This design was run with modified .lib files in place of the original ASAP7 PDK's. Gate delays, capacitances and power were changed (see the excerpt below), so these are not the results of the original ASAP7. The PDK's .lef, .gds and wire RC files are unchanged.

**config.mk**
```make
export PLATFORM = asap7
export DESIGN_NAME = framebuffer_arbiter
export DESIGN_NICKNAME = d
export VERILOG_FILES = /design/src/rtl/fb_pkg.sv /design/src/rtl/fb_clear_sequencer.sv /design/src/rtl/framebuffer_arbiter.sv
export SDC_FILE = /design/constraint.sdc
export NUM_CORES = 1
export LEC_CHECK = 0
export ABC_AREA = 0
export BUFFER_PORTS_ARGS = -buffer_cell BUFx2_ASAP7_75t_R
export CORE_MARGIN = 0.5
export CORE_UTILIZATION = 26
export CORNER = TC
export CTS_BUF_LIST = BUFx16f_ASAP7_75t_R
export DETAILED_ROUTE_END_ITERATION = 8
export GPL_TIMING_DRIVEN = 0
export PLACE_DENSITY_LB_ADDON = 0.2
export REMOVE_ABC_BUFFERS = 1
export SLEW_MARGIN = 25
export SYNTH_ARGS = -nofsm -noshare
export SYNTH_HDL_FRONTEND = slang
export SYNTH_HIERARCHICAL = 1
export SYNTH_MINIMUM_KEEP_SIZE = 0
export SYNTH_SLANG_ARGS = --single-unit
export TC_NLDM_LIB_FILES = /design/modified/asap7sc7p5t_AO_RVT_TT_nldm_211120.lib /design/modified/asap7sc7p5t_INVBUF_RVT_TT_nldm_220122.lib /design/modified/asap7sc7p5t_OA_RVT_TT_nldm_211120.lib /design/modified/asap7sc7p5t_SIMPLE_RVT_TT_nldm_211120.lib /design/modified/asap7sc7p5t_SEQ_RVT_TT_nldm_220123.lib
```
**constraint.sdc**
```tcl
# times in ps, capacitances in fF
create_clock -name clk_in -period 160 [get_ports clk_in]
set_input_delay 24 -clock clk_in [delete_from_list [all_inputs] [get_ports clk_in]]
set_output_delay 24 -clock clk_in [all_outputs]
set_load 0.5 [all_outputs]
```
**src/rtl/fb_pkg.sv**
```systemverilog
// Shared types and defaults for the frame-buffer arbiter slice.
// The optional draw-bank clear is enabled with FB_CLEAR_ON_SWAP_EN.
package fb_pkg;

    localparam int FB_ADDR_W = 10;
    localparam int FB_DATA_W = 36;

    localparam logic FB_BANK0 = 1'b0;

    typedef enum logic [1:0] {
        IDLE      = 2'd0,
        SWAP_PEND = 2'd1,
        CLEAR     = 2'd2
    } fb_state_t;

endpackage

```
**src/rtl/fb_clear_sequencer.sv**
```systemverilog
// Address counter that walks a whole bank once, issuing one zero write per
// cycle the scan leaves the RAM free. Used only when FB_CLEAR_ON_SWAP_EN is defined.
module fb_clear_sequencer
    import fb_pkg::*;
#(
    parameter int ADDR_W = FB_ADDR_W
) (
    input  logic              clk_in,
    input  logic              reset,
    input  logic              i_enable,
    input  logic              i_scan_req,
    output logic [ADDR_W-1:0] o_addr,
    output logic              o_we,
    output logic              o_done
);

    logic [ADDR_W-1:0] r_cnt;
    logic              w_adv;

    // A scan cycle owns the RAM, so the counter simply holds its place.
    assign w_adv = i_enable & ~i_scan_req;

    always_ff @(posedge clk_in or negedge reset) begin
        if (!reset) begin
            r_cnt <= '0;
        end else if (!i_enable) begin
            r_cnt <= '0;
        end else if (w_adv) begin
            r_cnt <= r_cnt + 1'b1;
        end
    end

    assign o_addr = r_cnt;
    assign o_we   = w_adv;
    assign o_done = w_adv & (r_cnt == {ADDR_W{1'b1}});

endmodule

```
**src/rtl/framebuffer_arbiter.sv**
```systemverilog
// Double-buffered frame RAM arbiter: scan reads the display bank, host writes the draw bank.
// Optional draw-bank clear after each swap is enabled with FB_CLEAR_ON_SWAP_EN.
module framebuffer_arbiter
    import fb_pkg::*;
#(
    parameter int ADDR_W = FB_ADDR_W,
    parameter int DATA_W = FB_DATA_W
) (
    input  logic              clk_in,
    input  logic              reset,
    input  logic              scan_req,
    input  logic [ADDR_W-1:0] scan_addr,
    output logic [DATA_W-1:0] scan_rdata,
    output logic              scan_rvalid,
    input  logic              frame_start,
    input  logic              wr_valid,
    output logic              wr_ready,
    input  logic [ADDR_W-1:0] wr_addr,
    input  logic [DATA_W-1:0] wr_data,
    input  logic              swap_req,
    output logic              swap_done,
    output logic              display_bank,
    output logic              clear_busy,
    output logic [ADDR_W:0]   ram_addr,
    output logic              ram_we,
    output logic [DATA_W-1:0] ram_wdata,
    input  logic [DATA_W-1:0] ram_rdata,
    output fb_state_t         dbg_state
);

    // Host handshake: a write transfers on any cycle where wr_valid & wr_ready;
    // wr_ready never waits on wr_valid, and the scan port has no backpressure.

    fb_state_t         r_state;
    fb_state_t         w_next_state;
    logic              r_display_bank;
    logic              r_scan_rvalid;
    logic              r_swap_done;
    logic              w_swap_fire;
    logic              w_wr_fire;
    logic              w_in_clear;
    logic              w_clr_we;
    logic [ADDR_W-1:0] w_clr_addr;

    assign w_in_clear = (r_state == CLEAR);

`ifdef FB_CLEAR_ON_SWAP_EN
    logic w_clr_done;

    fb_clear_sequencer #(
        .ADDR_W (ADDR_W)
    ) u_clear_seq (
        .clk_in     (clk_in),
        .reset      (reset),
        .i_enable   (w_in_clear),
        .i_scan_req (scan_req),
        .o_addr     (w_clr_addr),
        .o_we       (w_clr_we),
        .o_done     (w_clr_done)
    );

    assign clear_busy = w_in_clear;
`else
    assign w_clr_we   = 1'b0;
    assign w_clr_addr = '0;
    assign clear_busy = 1'b0;
`endif

    // Gated by reset so no write can be accepted while reset is held.
    assign wr_ready  = reset & ~scan_req & ~w_in_clear;
    assign w_wr_fire = wr_valid & wr_ready;

    always_comb begin
        w_next_state = r_state;
        w_swap_fire  = 1'b0;
        case (r_state)
            IDLE: begin
                // frame_start here is irrelevant: a same-cycle request waits for the next frame.
                if (swap_req) begin
                    w_next_state = SWAP_PEND;
                end
            end
            SWAP_PEND: begin
                if (frame_start) begin
                    w_swap_fire = 1'b1;
`ifdef FB_CLEAR_ON_SWAP_EN
                    w_next_state = CLEAR;
`else
                    w_next_state = IDLE;
`endif
                end
            end
            CLEAR: begin
`ifdef FB_CLEAR_ON_SWAP_EN
                if (w_clr_done) begin
                    w_next_state = IDLE;
                end
`else
                w_next_state = IDLE;
`endif
            end
            default: begin
                w_next_state = IDLE;
            end
        endcase
    end

    always_ff @(posedge clk_in or negedge reset) begin
        if (!reset) begin
            r_state        <= IDLE;
            r_display_bank <= FB_BANK0;
            r_scan_rvalid  <= 1'b0;
            r_swap_done    <= 1'b0;
        end else begin
            r_state       <= w_next_state;
            r_scan_rvalid <= scan_req;
            r_swap_done   <= w_swap_fire;
            if (w_swap_fire) begin
                r_display_bank <= ~r_display_bank;
            end
        end
    end

    // The bank register still holds its pre-toggle value during the swap cycle,
    // so a write accepted then lands in the outgoing draw bank.
    always_comb begin
        ram_addr  = {r_display_bank, scan_addr};
        ram_we    = 1'b0;
        ram_wdata = '0;
        if (scan_req) begin
            ram_addr = {r_display_bank, scan_addr};
        end else if (w_clr_we) begin
            ram_addr = {~r_display_bank, w_clr_addr};
            ram_we   = 1'b1;
        end else if (w_wr_fire) begin
            ram_addr  = {~r_display_bank, wr_addr};
            ram_we    = 1'b1;
            ram_wdata = wr_data;
        end
    end

    assign scan_rdata   = ram_rdata;
    assign scan_rvalid  = r_scan_rvalid;
    assign swap_done    = r_swap_done;
    assign display_bank = r_display_bank;
    assign dbg_state    = r_state;

endmodule
```
**asap7_excerpts/config.mk**
```make
# Excerpt of asap7/config.mk
# A value set with ?= is a default, which the design's own settings replace.
export DONT_USE_CELLS          = *x1p*_ASAP7* *xp*_ASAP7*
export DONT_USE_CELLS          += SDF* ICG*
export IO_PLACER_H             ?= M4
export IO_PLACER_V             ?= M5
export PLACE_DENSITY ?= 0.60
export MIN_ROUTING_LAYER       ?= M2
export MIN_CLK_ROUTING_LAYER   ?= M4
export MAX_ROUTING_LAYER       ?= M7
```
**asap7_excerpts/tech.lef**
```lef
# Excerpt of asap7/lef/asap7_tech_1x_201209.lef
LAYER M1
  TYPE ROUTING ;
  DIRECTION VERTICAL ;
  PITCH 0.036 ;
  WIDTH 0.018 ;
END M1
LAYER M2
  TYPE ROUTING ;
  DIRECTION HORIZONTAL ;
  WIDTH 0.018 ;
  PITCH 0.045 0.036 ;
END M2
LAYER M3
  TYPE ROUTING ;
  DIRECTION VERTICAL ;
  PITCH 0.036 ;
  WIDTH 0.018 ;
END M3
LAYER M4
  TYPE ROUTING ;
  DIRECTION HORIZONTAL ;
  PITCH 0.048 ;
  WIDTH 0.024 ;
END M4
LAYER M5
  TYPE ROUTING ;
  DIRECTION VERTICAL ;
  PITCH 0.048 ;
  WIDTH 0.024 ;
END M5
LAYER M6
  TYPE ROUTING ;
  DIRECTION HORIZONTAL ;
  PITCH 0.064 ;
  WIDTH 0.032 ;
END M6
LAYER M7
  TYPE ROUTING ;
  DIRECTION VERTICAL ;
  PITCH 0.064 ;
  WIDTH 0.032 ;
  TYPE ROUTING ;
  DIRECTION VERTICAL ;
END M7
# Excerpt of asap7/lef/asap7sc7p5t_28_R_1x_220121a.lef
SITE asap7sc7p5t
  CLASS CORE ;
  SIZE 0.054 BY 0.270 ;
END asap7sc7p5t
```
**asap7_excerpts/setRC.tcl**
```tcl
# Excerpt of asap7/setRC.tcl
# Resistance in kohm and capacitance in fF, per um of wire. Final timing uses extracted values instead.
set_layer_rc -layer M2 -resistance 4.62311E-02 -capacitance 1.84542E-01
set_layer_rc -layer M3 -resistance 3.63251E-02 -capacitance 1.53955E-01
set_layer_rc -layer M4 -resistance 2.03083E-02 -capacitance 1.89434E-01
set_layer_rc -layer M5 -resistance 1.93005E-02 -capacitance 1.71593E-01
set_layer_rc -layer M6 -resistance 1.18619E-02 -capacitance 1.76146E-01
set_layer_rc -layer M7 -resistance 1.25311E-02 -capacitance 1.47030E-01
set_wire_rc -signal -resistance 3.23151E-02 -capacitance 1.73323E-01
set_wire_rc -clock -resistance 5.13971E-02 -capacitance 1.44549E-01
```
**asap7_excerpts/modified/cells.lib**
```liberty
/* modified .lib (not the original values) */
/* Excerpt of the modified library that the flow read. It holds, for a selection of cell families,
   the type with the most total area after synthesis of run 1. It also covers part of the worst
   setup path after synthesis of run 1. Delay tables are given for some arcs of that path, cut to
   the rows and columns near its slews and loads. Of an arc's conditions, only those that set its
   delay on the path are kept. The other tables are samples, cut to their first index points. Units
   and nominal conditions, the same in each file, are given once. Everything else is left out. */
/* /design/modified/asap7sc7p5t_AO_RVT_TT_nldm_211120.lib (modified) */
library (asap7sc7p5t_AO_RVT_TT_nldm_211120) {
  delay_model : table_lookup;
  capacitive_load_unit (1,ff);
  leakage_power_unit : "1pW";
  time_unit : "1ps";
  voltage_unit : "1V";
  nom_voltage : 0.7;
  lu_table_template (delay_template_7x7_x1) {
    variable_1 : input_net_transition;
    variable_2 : total_output_net_capacitance;
  }
  cell (AO21x1_ASAP7_75t_R) {
    area : 0.08748;
    leakage_power () {
      value : 140.746;
    }
    pin (Y) {
      direction : output;
      function : "(A1 * A2) + (B)";
      max_capacitance : 46.08;
      timing () {
        related_pin : "A1";
        timing_sense : positive_unate;
        timing_type : combinational;
        cell_rise (delay_template_7x7_x1) {
          index_1 ("5, 10");
          index_2 ("0.72, 1.44, 2.88");
          values ( \
            "22.8868, 27.3788, 35.5414", \
            "24.4075, 28.8974, 37.0525" \
          );
        }
      }
    }
    pin (A1) {
      direction : input;
      capacitance : 0.550465;
    }
    pin (A2) {
      direction : input;
      capacitance : 0.56432;
    }
    pin (B) {
      direction : input;
      capacitance : 0.56503;
    }
  }
}
/* /design/modified/asap7sc7p5t_INVBUF_RVT_TT_nldm_220122.lib (modified) */
library (asap7sc7p5t_INVBUF_RVT_TT_nldm_211120) {
  lu_table_template (delay_template_7x7_x1) {
    variable_1 : input_net_transition;
    variable_2 : total_output_net_capacitance;
  }
  power_lut_template (power_template_7x7_x1) {
    variable_1 : input_transition_time;
    variable_2 : total_output_net_capacitance;
  }
  cell (BUFx2_ASAP7_75t_R) {
    area : 0.0729;
    leakage_power () {
      value : 137.79;
    }
    pin (Y) {
      direction : output;
      function : "A";
      max_capacitance : 92.16;
      timing () {
        related_pin : "A";
        timing_sense : positive_unate;
        timing_type : combinational;
        cell_rise (delay_template_7x7_x1) {
          index_1 ("5, 10, 20");
          index_2 ("1.44, 2.88, 5.76");
          values ( \
            "16.4535, 19.6749, 25.4798", \
            "18.1807, 21.3344, 27.2457", \
            "21.3194, 24.4944, 30.2737" \
          );
        }
      }
      internal_power () {
        related_pin : "A";
        rise_power (power_template_7x7_x1) {
          index_1 ("5, 10, 20");
          index_2 ("1.44, 2.88");
          values ( \
            "0.139034, 0.145683", \
            "0.136118, 0.142215", \
            "0.130049, 0.133941" \
          );
        }
      }
    }
    pin (A) {
      direction : input;
      capacitance : 0.726619;
    }
  }
  cell (INVx1_ASAP7_75t_R) {
    area : 0.04374;
    leakage_power () {
      value : 52.6936;
    }
    pin (Y) {
      direction : output;
      function : "!A";
      max_capacitance : 46.08;
    }
    pin (A) {
      direction : input;
      capacitance : 0.867899;
    }
  }
  cell (INVx2_ASAP7_75t_R) {
    area : 0.05832;
    pin (Y) {
      direction : output;
      function : "!A";
      max_capacitance : 92.16;
      timing () {
        related_pin : "A";
        timing_sense : negative_unate;
        timing_type : combinational;
        cell_fall (delay_template_7x7_x1) {
          index_1 ("10, 20, 40");
          index_2 ("1.44, 2.88, 5.76");
          values ( \
            "10.8184, 14.5623, 21.4736", \
            "14.2007, 19.2066, 26.7979", \
            "18.6477, 25.5666, 35.8626" \
          );
        }
      }
    }
    pin (A) {
      direction : input;
      capacitance : 1.66993;
    }
  }
}
/* /design/modified/asap7sc7p5t_SIMPLE_RVT_TT_nldm_211120.lib (modified) */
library (asap7sc7p5t_SIMPLE_RVT_TT_nldm_211120) {
  lu_table_template (delay_template_7x7_x1) {
    variable_1 : input_net_transition;
    variable_2 : total_output_net_capacitance;
  }
  power_lut_template (power_template_7x7_x1) {
    variable_1 : input_transition_time;
    variable_2 : total_output_net_capacitance;
  }
  cell (AND2x4_ASAP7_75t_R) {
    area : 0.1458;
    leakage_power () {
      value : 440.372;
    }
    pin (Y) {
      direction : output;
      function : "(A * B)";
      max_capacitance : 184.32;
      timing () {
        related_pin : "A";
        timing_sense : positive_unate;
        timing_type : combinational;
        cell_fall (delay_template_7x7_x1) {
          index_1 ("20, 40");
          index_2 ("2.88, 5.76");
          values ( \
            "35.1441, 39.554", \
            "44.6528, 49.0593" \
          );
        }
      }
      internal_power () {
        related_pin : "B";
        rise_power (power_template_7x7_x1) {
          index_1 ("5, 10");
          index_2 ("2.88, 5.76");
          values ( \
            "0.240411, 0.251993", \
            "0.235097, 0.245964" \
          );
        }
      }
    }
    pin (A) {
      direction : input;
      capacitance : 1.14556;
    }
    pin (B) {
      direction : input;
      capacitance : 1.10479;
    }
  }
  cell (NAND3x2_ASAP7_75t_R) {
    area : 0.2916;
    leakage_power () {
      value : 212.914;
    }
    pin (Y) {
      direction : output;
      function : "(!A) + (!B) + (!C)";
      max_capacitance : 92.16;
      timing () {
        related_pin : "A";
        timing_sense : negative_unate;
        timing_type : combinational;
        cell_rise (delay_template_7x7_x1) {
          index_1 ("5, 10");
          index_2 ("1.44, 2.88, 5.76");
          values ( \
            "10.0111, 13.2101, 19.2395", \
            "11.6855, 14.8976, 20.9829" \
          );
        }
      }
    }
    pin (A) {
      direction : input;
      capacitance : 3.3048;
    }
    pin (B) {
      direction : input;
      capacitance : 3.23046;
    }
    pin (C) {
      direction : input;
      capacitance : 2.98084;
    }
  }
  cell (TIEHIx1_ASAP7_75t_R) {
    area : 0.04374;
    leakage_power () {
      value : 1.42924;
    }
    pin (H) {
      direction : output;
      function : "1";
    }
  }
  cell (XNOR2x1_ASAP7_75t_R) {
    area : 0.17496;
    leakage_power () {
      value : 230.025;
    }
    pin (Y) {
      direction : output;
      function : "(A * B) + (!A * !B)";
      max_capacitance : 46.08;
    }
    pin (A) {
      direction : input;
      capacitance : 1.45878;
    }
    pin (B) {
      direction : input;
      capacitance : 1.4557;
    }
  }
  cell (XNOR2x2_ASAP7_75t_R) {
    area : 0.16038;
    pin (Y) {
      direction : output;
      function : "(A * B) + (!A * !B)";
      max_capacitance : 92.16;
      timing () {
        related_pin : "B";
        timing_sense : negative_unate;
        timing_type : combinational;
        when : "!A";
        cell_rise (delay_template_7x7_x1) {
          index_1 ("5, 10, 20");
          index_2 ("1.44, 2.88");
          values ( \
            "39.1993, 43.7897", \
            "41.335, 45.8947", \
            "45.4839, 50.0781" \
          );
        }
      }
    }
    pin (A) {
      direction : input;
      capacitance : 0.933749;
    }
    pin (B) {
      direction : input;
      capacitance : 0.902734;
    }
  }
}
/* /design/modified/asap7sc7p5t_SEQ_RVT_TT_nldm_220123.lib (modified) */
library (asap7sc7p5t_SEQ_RVT_TT_nldm_220123) {
  lu_table_template (delay_template_7x7) {
    variable_1 : input_net_transition;
    variable_2 : total_output_net_capacitance;
  }
  power_lut_template (passive_power_template_7x1) {
    variable_1 : input_transition_time;
  }
  cell (DFFASRHQNx1_ASAP7_75t_R) {
    area : 0.37908;
    leakage_power () {
      value : 285.669;
    }
    pin (QN) {
      direction : output;
      function : "IQN";
      max_capacitance : 46.08;
      timing () {
        related_pin : "CLK";
        timing_sense : non_unate;
        timing_type : rising_edge;
        cell_rise (delay_template_7x7) {
          index_1 ("5, 10");
          index_2 ("0.72, 1.44, 2.88");
          values ( \
            "51.286, 56.4726, 65.0016", \
            "53.0107, 58.1956, 66.7304" \
          );
        }
      }
    }
    pin (CLK) {
      direction : input;
      capacitance : 0.578624;
      internal_power () {
        when : "(!D * !RESETN * !SETN * !QN)";
        rise_power (passive_power_template_7x1) {
          index_1 ("5, 10, 20");
          values ( \
            "0.19759, 0.19544, 0.191829" \
          );
        }
      }
    }
    pin (D) {
      direction : input;
      capacitance : 0.702099;
    }
    pin (RESETN) {
      direction : input;
      capacitance : 0.924737;
    }
    pin (SETN) {
      direction : input;
      capacitance : 1.34931;
    }
    ff (IQN,IQNN) {
      clear : "!SETN";
      clocked_on : "CLK";
      next_state : "!D";
      preset : "!RESETN";
    }
  }
}
```
Results with the modified .lib:
* The excerpt's cells in the synthesized netlist of run 1 *
instances and area
  library cell                  count  area of all instances (um^2)
  BUFx2                         42     3.062
  AND2x4                        20     2.916
  DFFASRHQNx1                   4      1.516
  AO21x1                        10     0.875
  NAND3x2                       1      0.292
  INVx1                         4      0.175
  XNOR2x1                       1      0.175
  XNOR2x2                       1      0.160
  INVx2                         1      0.058
  TIEHIx1                       1      0.044
  types not in the excerpt (8)  36     3.660
  total                         121    12.932

* Worst setup path after synthesis of run 1, arc by arc *
No wires, ideal clock.

start of the path
  path kind = flip-flop to flip-flop
  launch clock arrival = 0.0 ps

arcs
  library cell  timing arc  edge in and out  slew at the input (ps)  fanout  output load (fF)  arc delay (ps)
  DFFASRHQNx1   CLK to QN   rise to rise     0.0                     2       2.76              62.5
  INVx2         A to Y      rise to fall     38.2                    2       1.62              19.1
  AND2x4        A to Y      fall to fall     20.7                    3       2.62              35.1
  XNOR2x2       B to Y      fall to rise     13.4                    1       0.70              40.4

end of the path
  data arrival time = 157.1 ps
  data required time = 137.2 ps
  slack = -19.9 ps

Results with the modified .lib:
==> impl_metrics.py, run 1 <==
metrics = {
    "run_status": {
        "status": "finished, violations left",
        "violations": "setup timing",
    },
    "detailed_routing": {
        "m4WireLength_um": 144,
        "wirelength_um": 627,
        "m2Wirelength_um": 157,
        "route.detailed.drc": 0,
        "average_via_count_per_standard_cell": 5.53,
        "top_layer": "M6",
        "average_routed_wire_per_standard_cell_um": 2.37,
        "dr.pass1.iters": 2,
        "drt_iter0_drc": 7,
        "route.antenna.remaining_nets": 0,
        "route.vias.total": 1466,
        "wl_m3_um": 178,
    },
    "critical_path": {
        "worstPathCellList": "BUFx12f, INVx8, NAND3x2, BUFx6f, BUFx6f, INVx6, AND2x2, BUFx2",
        "worst_setup_path_end_kind": "primary output",
        "timing.rr.start": "dbg_state[0]$_DFFE_PN0P_",
        "worstSetupStartpoint": "scan_req",
        "startpoint_type": "input pin",
        "critPathTopFamily": "buffers and inverters",
        "path_class": "input pin to primary output",
        "critical_path_peak_fanout": 5,
        "critical_path.slowest_cell": "AND2x2_ASAP7_75t_R",
        "worst-path-stages": 8,
        "cp_data_required_time_ps": 136,
        "critPathBufInv": 6,
        "critPathArrivalTime_ps": 181,
        "timing.reg2reg.worst_path_depth": 3,
        "cpPeakStageDelay_ps": 32,
        "crit_path_frequent_cell": "BUFx6f_ASAP7_75t_R",
    },
    "sta": {
        "fmax_mhz": 4870,
        "setup_violations": 54,
        "final.min_clock_period_ps": 205,
        "slew_headroom": 0.860,
        "unrepaired_setup_endpoints_after_global_routing": "yes",
        "clock_skew_ps": 0.750,
        "timing.final.max_slew_violations": 0,
        "fin_tns_setup_ps": -2020,
        "final_critical_path_share_of_the_clock_period": 1.28,
        "fin_worst_setup_slack_ps": -45.4,
        "hold-worst-slack_ps": 2.39,
        "finalHoldViolations": 0,
        "tightestPinTransition_ps": 44.9,
    },
    "yosys": {
        "synth.top_cells.by_count": "BUFx2_ASAP7_75t_R (42), AND2x4_ASAP7_75t_R (20), AND2x2_ASAP7_75t_R (18), AND4x1_ASAP7_75t_R (10), AO21x1_ASAP7_75t_R (10)",
        "synth_cell_type_count": 18,
        "synth-seq-area-share": 0.117,
        "dominant_synthesized_flop_cell": "DFFASRHQNx1_ASAP7_75t_R",
        "synth_area_leader_cell": "BUFx2_ASAP7_75t_R",
        "synthesis.yosys.warnings": 32,
        "synthMostInstantiatedCell": "BUFx2_ASAP7_75t_R",
        "post_synth_instance_area_um2": 12.9,
        "ys_top_cells_by_area": "BUFx2_ASAP7_75t_R (24%), AND2x4_ASAP7_75t_R (23%), AND2x2_ASAP7_75t_R (12%), DFFASRHQNx1_ASAP7_75t_R (12%), AND4x1_ASAP7_75t_R (7.9%)",
        "synth_largest_type_area_fraction": 0.237,
        "async_set_or_reset_flop_fraction_in_the_synthesized_netlist": 1.00,
        "postSynthCellCount": 121,
        "synth-seq-cells": 4,
        "post_synth.cell_area_avg_um2": 0.107,
    },
    "pwr": {
        "vdd_drop_max_uv": 3450,
        "cellLeakagePower_nw": 33.2,
        "total_power_mw": 0.284,
        "power-per-cell-area_mw_per_mm2": 12000,
    },
    "finish": {
        "syn2layout_area_growth_pct": 83.4,
        "drive_above_1_share": 0.833,
        "stdcell_area_um2": 23.7,
        "finish.net_count": 315,
        "antenna-diode-count": 0,
        "fin_cells": 265,
        "filler_cell_count": 256,
    },
    "global_routing": {
        "grt_first_pass_wirelength_um": 845,
        "maximum_number_of_pins_on_one_net_before_global_route_repair": 14,
        "sum_of_overflow_across_all_layers_after_global_routing": 0,
        "grt_use_total": 0.112,
        "via_count_of_the_first_global_routing_pass": 1436,
    },
    "floorplan": {
        "die-width_um": 8.05,
        "start_util": 0.275,
        "io-pin-count": 189,
        "floorplan.die_area_um2": 64.8,
        "core_footprint_um2": 47.0,
        "standard_cell_row_count": 25,
        "die_h_um": 8.05,
    },
    "clocking": {
        "tritoncts_num_sinks": 4,
        "clock_tree.htree_level_count": 1,
        "worst_skew_pair.late_latency_ps": 33,
        "cts_buffer_depth": 2,
        "cts_root_buffer": "BUFx16f_ASAP7_75t_R",
        "clock_tree_from_tritoncts": "built",
        "clk_transition_reported_paths_ps": 6,
        "cts-buffers-inserted": 3,
    },
    "placed_design": {
        "placed_cells_incl_taps": 243,
        "dpl-instance-area_um2": 19.1,
        "io_buffer_count": 114,
        "dpl.hpwl_um": 503,
        "routabilityCongestion": 0.554,
    },
    "run": {
        "number_of_max_cap_violations": 0,
    },
    "hold_path": {
        "timing.hold.worst.class": "input pin to async pin",
    },
}
[layout make-up]
type	instances	area [um^2]	share of cell area
tap	50	1.46	0.0615
tie	6	0.262	0.0111
sequential	4	1.52	0.0639
timing repair inverter	4	0.481	0.0203
timing repair buffer	129	11.0	0.463
inverter	7	0.525	0.0221
multi-input combinational	62	7.54	0.318
clock buffer	3	0.962	0.0406
[power by group]
group | switching (mW) | internal [mW] | total [mW] | leakage (nW)
Clock | 0.0297 | 0.103 | 0.133 | 1.55
Sequential | 0.00716 | 0.0253 | 0.0325 | 0.702
Combinational | 0.0487 | 0.0697 | 0.118 | 31.0
[layer usage]
metal,global-route usage,vias up
M1,-,521
M2,0.167,637
M3,0.141,164
M4,0.126,116
M5,0.119,28
M6,0.0444,0
M7,0,-
[per-stage QoR]
step	utilization	worst slack, ps
2_1_floorplan	-	-86.6
3_3_place_gp	0.405	-169
3_5_place_dp	0.405	-169
4_1_cts	0.474	-49.2
5_1_grt	0.504	-48.8
6_report	0.504	-45.4
[sequential cells by signal, indices dropped and copies added (netlist names)]
name          cells
dbg_state         1
display_bank      1
scan_rvalid       1
swap_done         1
[worst reg2reg max path, stage by stage (launching register included)]
cell and delay [ps]:
DFFASRHQNx1_ASAP7_75t_R 66, INVx2_ASAP7_75t_R 23, AND2x4_ASAP7_75t_R 37, XNOR2x2_ASAP7_75t_R 41
[cell usage in the layout (no fill, tap or decap), types with 4 or more instances in the layout]
cell and instances:
BUFx2_ASAP7_75t_R 93, AND2x4_ASAP7_75t_R 27, BUFx3_ASAP7_75t_R 23, AND2x2_ASAP7_75t_R 11, AND4x1_ASAP7_75t_R 10, AO21x1_ASAP7_75t_R 10, BUFx6f_ASAP7_75t_R 8, INVx1_ASAP7_75t_R 4
DFFASRHQNx1_ASAP7_75t_R 4, TIEHIx1_ASAP7_75t_R 4
[what timing repair did]
action                                  in CTS  in global routing
hold buffers                                 2                  0
endpoints found under the setup margin      53                 55
setup buffers                                8                  3
cloned                                       3                  3
endpoints found under the hold margin        5                  0
pin swaps                                    3                 15
resized for setup                           43                 18
[path summary, 6_finish.rpt]
check | end | slack [ps]
worst max register to register | display_bank$_DFFE_PN0P_ | -25
worst min register to register | dbg_state[0]$_DFFE_PN0P_ | 71
min in group clk_in | scan_rvalid$_DFF_PN0_ | 11
worst min-delay path | scan_rvalid$_DFF_PN0_ | 2
worst max-delay path | ram_wdata[35] | -45
max in group asynchronous | display_bank$_DFFE_PN0P_ | 142
[kinds of logic (layout without fill, tap and decap cells)]
| logic type | Yosys count | count (layout) | share of synthesized area |
|---|---|---|---|
| simple gates | 49 | 49 | 0.449 |
| buf+inv | 53 | 143 | 0.325 |
| xor+xnor | 2 | 2 | 0.0259 |
| other cells | 2 | 6 | 0.00676 |
| compound gates | 11 | 11 | 0.0767 |
| flops | 4 | 4 | 0.117 |
(Power assumes the default switching activity.)
==> inputs of run 2 (changes only) <==
--- a/config.mk
+++ b/config.mk
@@ -7,10 +7,10 @@
 export LEC_CHECK = 0
 export ABC_AREA = 0
 export BUFFER_PORTS_ARGS = -buffer_cell BUFx2_ASAP7_75t_R
-export CORE_MARGIN = 0.5
+export CORE_MARGIN = 0.75
 export CORE_UTILIZATION = 26
 export CORNER = TC
-export CTS_BUF_LIST = BUFx16f_ASAP7_75t_R
+export CTS_BUF_LIST = BUFx4_ASAP7_75t_R
 export DETAILED_ROUTE_END_ITERATION = 8
 export GPL_TIMING_DRIVEN = 0
 export PLACE_DENSITY_LB_ADDON = 0.2
Results with the modified .lib:
==> run 2 against run 1 <==
  * The flow finishes with violations (hold timing, setup timing)
  * Critical path depth is the same
  * Cell area shrank 2.2%
  * Die area grew 13%
  * Worst hold slack lost 19 ps
  * Fmax grew 2.4%
  * Non-clock buffer count is the same
  * Core utilization shrank 1.5 points
  * Clock skew grew 0.38 ps
  * Via count shrank 4.4%
  * Critical path type unchanged
  * Largest cell class unchanged
==> impl_metrics.py, run 2 (synthesis gave the netlist of run 1 again) <==
metrics = {
    "sta": {
        "clock_skew_ps": 1.13,
        "slew_headroom": 0.865,
        "finalHoldViolations": 1,
        "tightestPinTransition_ps": 43.3,
        "setup_violations": 55,
        "fmax_mhz": 4980,
        "hold-worst-slack_ps": -17.0,
        "unrepaired_setup_endpoints_after_global_routing": "yes",
        "final.min_clock_period_ps": 201,
        "fin_worst_setup_slack_ps": -40.6,
        "final_critical_path_share_of_the_clock_period": 1.25,
        "timing.final.max_slew_violations": 0,
        "fin_tns_setup_ps": -1794,
    },
    "pwr": {
        "cellLeakagePower_nw": 32.9,
        "total_power_mw": 0.193,
        "vdd_drop_max_uv": 1700,
        "power-per-cell-area_mw_per_mm2": 8300,
    },
    "placed_design": {
        "io_buffer_count": 114,
        "placed_cells_incl_taps": 243,
        "dpl.hpwl_um": 471,
        "dpl-instance-area_um2": 19.1,
        "routabilityCongestion": 0.554,
        "detailedPlace.worstSlack_ps": -171,
    },
    "detailed_routing": {
        "drt_iter0_drc": 2,
        "route.vias.total": 1401,
        "average_routed_wire_per_standard_cell_um": 2.19,
        "wirelength_um": 578,
        "average_via_count_per_standard_cell": 5.31,
        "dr.pass1.iters": 4,
        "route.antenna.remaining_nets": 0,
        "route.detailed.drc": 0,
    },
    "clocking": {
        "tritoncts_num_sinks": 4,
        "clock_tree.htree_level_count": 1,
        "cts_buffer_depth": 2,
        "clk_transition_reported_paths_ps": 10,
        "hold_buffer_count_at_cts": 2,
        "worst_skew_pair.late_latency_ps": 43,
        "clock_tree_from_tritoncts": "built",
        "cts_root_buffer": "BUFx4_ASAP7_75t_R",
        "cts-buffers-inserted": 3,
    },
    "finish": {
        "stdcell_area_um2": 23.2,
        "drive_above_1_share": 0.832,
        "antenna-diode-count": 0,
        "mostFrequentLayoutCell": "BUFx2_ASAP7_75t_R",
        "filler_cell_count": 242,
        "finish.net_count": 314,
        "layout.cells.most_common_list": "BUFx2_ASAP7_75t_R (84), BUFx3_ASAP7_75t_R (34), AND2x4_ASAP7_75t_R (28)",
        "post-route-util": 0.490,
        "fin_cells": 264,
        "syn2layout_area_growth_pct": 79.5,
    },
    "floorplan": {
        "core_footprint_um2": 47.4,
        "io-pin-count": 189,
        "start_util": 0.273,
        "die_h_um": 8.55,
        "die-width_um": 8.55,
        "floorplan.die_area_um2": 73.1,
        "standard_cell_row_count": 25,
    },
    "run_status": {
        "violations": "hold timing, setup timing",
        "status": "finished, violations left",
    },
    "global_routing": {
        "maximum_number_of_pins_on_one_net_before_global_route_repair": 14,
        "sum_of_overflow_across_all_layers_after_global_routing": 0,
        "grt_first_pass_wirelength_um": 825,
        "via_count_of_the_first_global_routing_pass": 1389,
        "grt_use_total": 0.0919,
    },
    "critical_path": {
        "critPathArrivalTime_ps": 177,
        "critical_path_peak_fanout": 6,
        "worst_setup_path_end_kind": "primary output",
        "startpoint_type": "input pin",
        "timing.reg2reg.worst_path_depth": 3,
        "cp_data_required_time_ps": 136,
        "path_class": "input pin to primary output",
        "setup_slack_of_the_worst_register_to_register_path_ps": -23,
    },
    "run": {
        "number_of_max_cap_violations": 0,
    },
    "hold_path": {
        "timing.hold.worst.class": "input pin to flip-flop",
        "hold_path_depth": 1,
    },
}
## run 2: cell type report
class	instances	area, um^2	share of cell area
multi-input cells	62	7.60	0.327
repair inverters	3	0.408	0.0176
clock buffers	3	0.306	0.0132
inverters	7	0.525	0.0226
repair buffers	129	11.1	0.480
tie cells	6	0.262	0.0113
well taps	50	1.46	0.0628
flip-flops and latches	4	1.52	0.0653
## run 2: layer usage
metal	global-route usage	up-vias	wire length, um
M1	-	517	-
M2	0.160	600	172
M3	0.0930	171	130
M4	0.120	77	165
M5	0.0657	34	77
M6	0.0625	2	32
M7	0	-	0
## run 2: repair_timing
item | in CTS | in global routing
endpoints found under the hold margin | 5 | 1
setup buffers | 12 | 0
gates cloned | 4 | 0
setup endpoints to repair | 55 | 55
pin swaps | 3 | 6
resized for setup | 72 | 2
## run 2: critical path, stage by stage
cell and delay (ps):
BUFx12f_ASAP7_75t_R 14, INVx8_ASAP7_75t_R 11, NAND3x2_ASAP7_75t_R 16, BUFx6f_ASAP7_75t_R 24, INVx6_ASAP7_75t_R 17, BUFx6f_ASAP7_75t_R 23, AND2x4_ASAP7_75t_R 27, BUFx3_ASAP7_75t_R 17
## run 2: final timing paths
path | from | end
max in group asynchronous | reset | swap_done$_DFF_PN0_
min in group asynchronous | reset | display_bank$_DFFE_PN0P_
worst max register to register | dbg_state[0]$_DFFE_PN0P_ | display_bank$_DFFE_PN0P_
worst min-delay path | scan_req | scan_rvalid$_DFF_PN0_
worst max-delay path | scan_req | ram_wdata[26]
worst min register to register | dbg_state[0]$_DFFE_PN0P_ | dbg_state[0]$_DFFE_PN0P_
## run 2: where the power goes
part	switching, mW	leakage, nW	internal (mW)	total, mW
registers	0.00670	0.702	0.0252	0.0319
logic	0.0485	31.8	0.0709	0.119
clock network	0.0148	0.362	0.0267	0.0414
==> inputs of run 3 (changes only) <==
--- a/config.mk
+++ b/config.mk
@@ -6,12 +6,12 @@
 export NUM_CORES = 1
 export LEC_CHECK = 0
 export ABC_AREA = 0
-export BUFFER_PORTS_ARGS = -buffer_cell BUFx2_ASAP7_75t_R
-export CORE_MARGIN = 0.75
-export CORE_UTILIZATION = 26
+export CORE_AREA = 0.8 0.8 5.8 6
 export CORNER = TC
 export CTS_BUF_LIST = BUFx4_ASAP7_75t_R
 export DETAILED_ROUTE_END_ITERATION = 8
+export DIE_AREA = 0 0 6.6 6.8
+export DONT_BUFFER_PORTS = 1
 export GPL_TIMING_DRIVEN = 0
 export PLACE_DENSITY_LB_ADDON = 0.2
 export REMOVE_ABC_BUFFERS = 1
Results with the modified .lib:
==> run 3 against run 2 <==
  * The run ends with setup timing unresolved
  * Combinational power decreased by 46%
  * Critical path depth fell by 5
  * Cell count shrank 46%
  * Via count shrank 30%
  * Fmax increased by 11%
  * Setup slack gained 19 ps
==> impl_metrics.py, run 3 (synthesis gave the netlist of run 1 again) <==
metrics = {
    "run_status": {
        "status": "finished, violations left",
        "violations": "setup timing",
    },
    "detailed_routing": {
        "average_via_count_per_standard_cell": 6.87,
        "average_routed_wire_per_standard_cell_um": 4.54,
        "wirelength_um": 644,
        "wl_m3_um": 120,
        "route.antenna.remaining_nets": 0,
        "m4WireLength_um": 215,
        "dr.pass1.iters": 2,
        "drt_iter0_drc": 22,
        "m2Wirelength_um": 108,
        "route.vias.total": 975,
        "route.detailed.drc": 0,
    },
    "hold_path": {
        "timing.hold.worst.class": "input pin to flip-flop",
    },
    "sta": {
        "fmax_mhz": 5510,
        "final.min_clock_period_ps": 182,
        "unrepaired_setup_endpoints_after_global_routing": "yes",
        "timing.final.max_slew_violations": 0,
        "fin_worst_setup_slack_ps": -21.5,
        "slew_headroom": 0.853,
        "hold-worst-slack_ps": 1.44,
        "final_critical_path_share_of_the_clock_period": 1.13,
        "tightestPinTransition_ps": 47.2,
        "setup_violations": 23,
        "finalHoldViolations": 0,
        "fin_tns_setup_ps": -120,
        "clock_skew_ps": 0.852,
    },
    "critical_path": {
        "critical_path_peak_fanout": 3,
        "path_class": "flip-flop to flip-flop",
        "setup_slack_of_the_worst_register_to_register_path_ps": -22,
        "worstSetupStartpoint": "dbg_state[0]$_DFFE_PN0P_",
        "worstReg2RegEnd": "display_bank$_DFFE_PN0P_",
        "timing.reg2reg.worst_path_depth": 3,
        "critical_path.endpoint": "display_bank$_DFFE_PN0P_",
        "worst_setup_path_end_kind": "flip-flop",
        "critPathArrivalTime_ps": 207,
        "cp_data_required_time_ps": 186,
        "startpoint_type": "flip-flop",
        "timing.rr.start": "dbg_state[0]$_DFFE_PN0P_",
    },
    "clocking": {
        "cts-buffers-inserted": 3,
        "clk_transition_reported_paths_ps": 10,
        "clock_tree.htree_level_count": 1,
        "tritoncts_num_sinks": 4,
        "cts_root_buffer": "BUFx4_ASAP7_75t_R",
        "cts_buffer_depth": 2,
        "worst_skew_pair.late_latency_ps": 43,
        "clock_tree_from_tritoncts": "built",
    },
    "floorplan": {
        "die-width_um": 6.60,
        "die_h_um": 6.80,
        "core_footprint_um2": 25.5,
        "floorplan.die_area_um2": 44.9,
        "start_util": 0.507,
        "standard_cell_row_count": 19,
        "io-pin-count": 189,
    },
    "placed_design": {
        "dpl.hpwl_um": 574,
        "routabilityCongestion": 0.587,
        "detailedPlace.worstSlack_ps": -111,
        "io_buffer_count": 0,
    },
    "global_routing": {
        "grt_first_pass_wirelength_um": 801,
        "sum_of_overflow_across_all_layers_after_global_routing": 0,
        "via_count_of_the_first_global_routing_pass": 1008,
        "maximum_number_of_pins_on_one_net_before_global_route_repair": 14,
        "grt_use_total": 0.172,
    },
    "pwr": {
        "total_power_mw": 0.137,
        "power-per-cell-area_mw_per_mm2": 9550,
        "cellLeakagePower_nw": 21.2,
        "vdd_drop_max_uv": 3680,
    },
    "finish": {
        "antenna-diode-count": 0,
        "filler_cell_count": 131,
        "syn2layout_area_growth_pct": 10.9,
        "mostFrequentLayoutCell": "AND2x4_ASAP7_75t_R",
        "finish.net_count": 204,
        "post-route-util": 0.563,
        "layout.cells.most_common_list": "AND2x4_ASAP7_75t_R (30), AND4x1_ASAP7_75t_R (10), AO21x1_ASAP7_75t_R (10)",
        "drive_above_1_share": 0.654,
    },
    "run": {
        "number_of_max_cap_violations": 0,
    },
}
[run 3: routing by layer]
| metal | vias to the layer above | track usage | share of wire |
|---|---|---|---|
| M7 | - | 0.0143 | 0.0078 |
| M6 | 4 | 0.0487 | 0.031 |
| M5 | 18 | 0.267 | 0.27 |
| M4 | 108 | 0.302 | 0.33 |
| M3 | 158 | 0.141 | 0.19 |
| M2 | 390 | 0.176 | 0.17 |
| M1 | 297 | - | - |
[run 3: how the worst min path moves through the flow]
stage / startpoint / endpoint / slack [ps] / depth (start not counted)
after global routing: scan_req / scan_rvalid$_DFF_PN0_ / 0.5 / 2
after detailed placement: reset / scan_rvalid$_DFF_PN0_ / 3 / 0
after CTS: scan_req / scan_rvalid$_DFF_PN0_ / 0.6 / 2
final: scan_req / scan_rvalid$_DFF_PN0_ / 1 / 2
after floorplan: reset / dbg_state[0]$_DFFE_PN0P_ / 3 / 0
after global placement: reset / scan_rvalid$_DFF_PN0_ / 3 / 0
[run 3: repair_timing]
action                     CTS  global route
gates resized for setup     41             6
hold buffers                 7             0
hold endpoints to repair     7             0
cloned                       4             1
setup endpoints to repair   42            35
setup buffers                9             1
pin swaps                    2             2
[run 3: critical path, stage by stage, from the launching register on]
cell,delay [ps]
DFFASRHQNx1_ASAP7_75t_R,66
INVx2_ASAP7_75t_R,20
AND2x4_ASAP7_75t_R,37
XNOR2x2_ASAP7_75t_R,41
[run 3: where the power goes]
group | switching, mW | internal, mW
logic | 0.0278 | 0.0364
clock network | 0.0137 | 0.0266
registers | 0.00732 | 0.0252
total | 0.0488 | 0.0882
[run 3: metrics by stage]
stage | instance area [um^2] | cells
6_report | 14.3 | 142
5_1_grt | 14.3 | 142
4_1_cts | 14.0 | 140
3_5_place_dp | 10.4 | 117
3_3_place_gp | 10.4 | 117
2_1_floorplan | 9.29 | 79
[run 3: cell type report]
type | instances | area (um^2) | area share
well taps | 38 | 1.11 | 0.0772
repair inverters | 3 | 0.365 | 0.0254
repair buffers | 19 | 2.14 | 0.149
multi-input cells | 62 | 7.71 | 0.538
tie cells | 6 | 0.262 | 0.0183
flip-flops and latches | 4 | 1.52 | 0.106
inverters | 7 | 0.933 | 0.0650
clock buffers | 3 | 0.306 | 0.0213
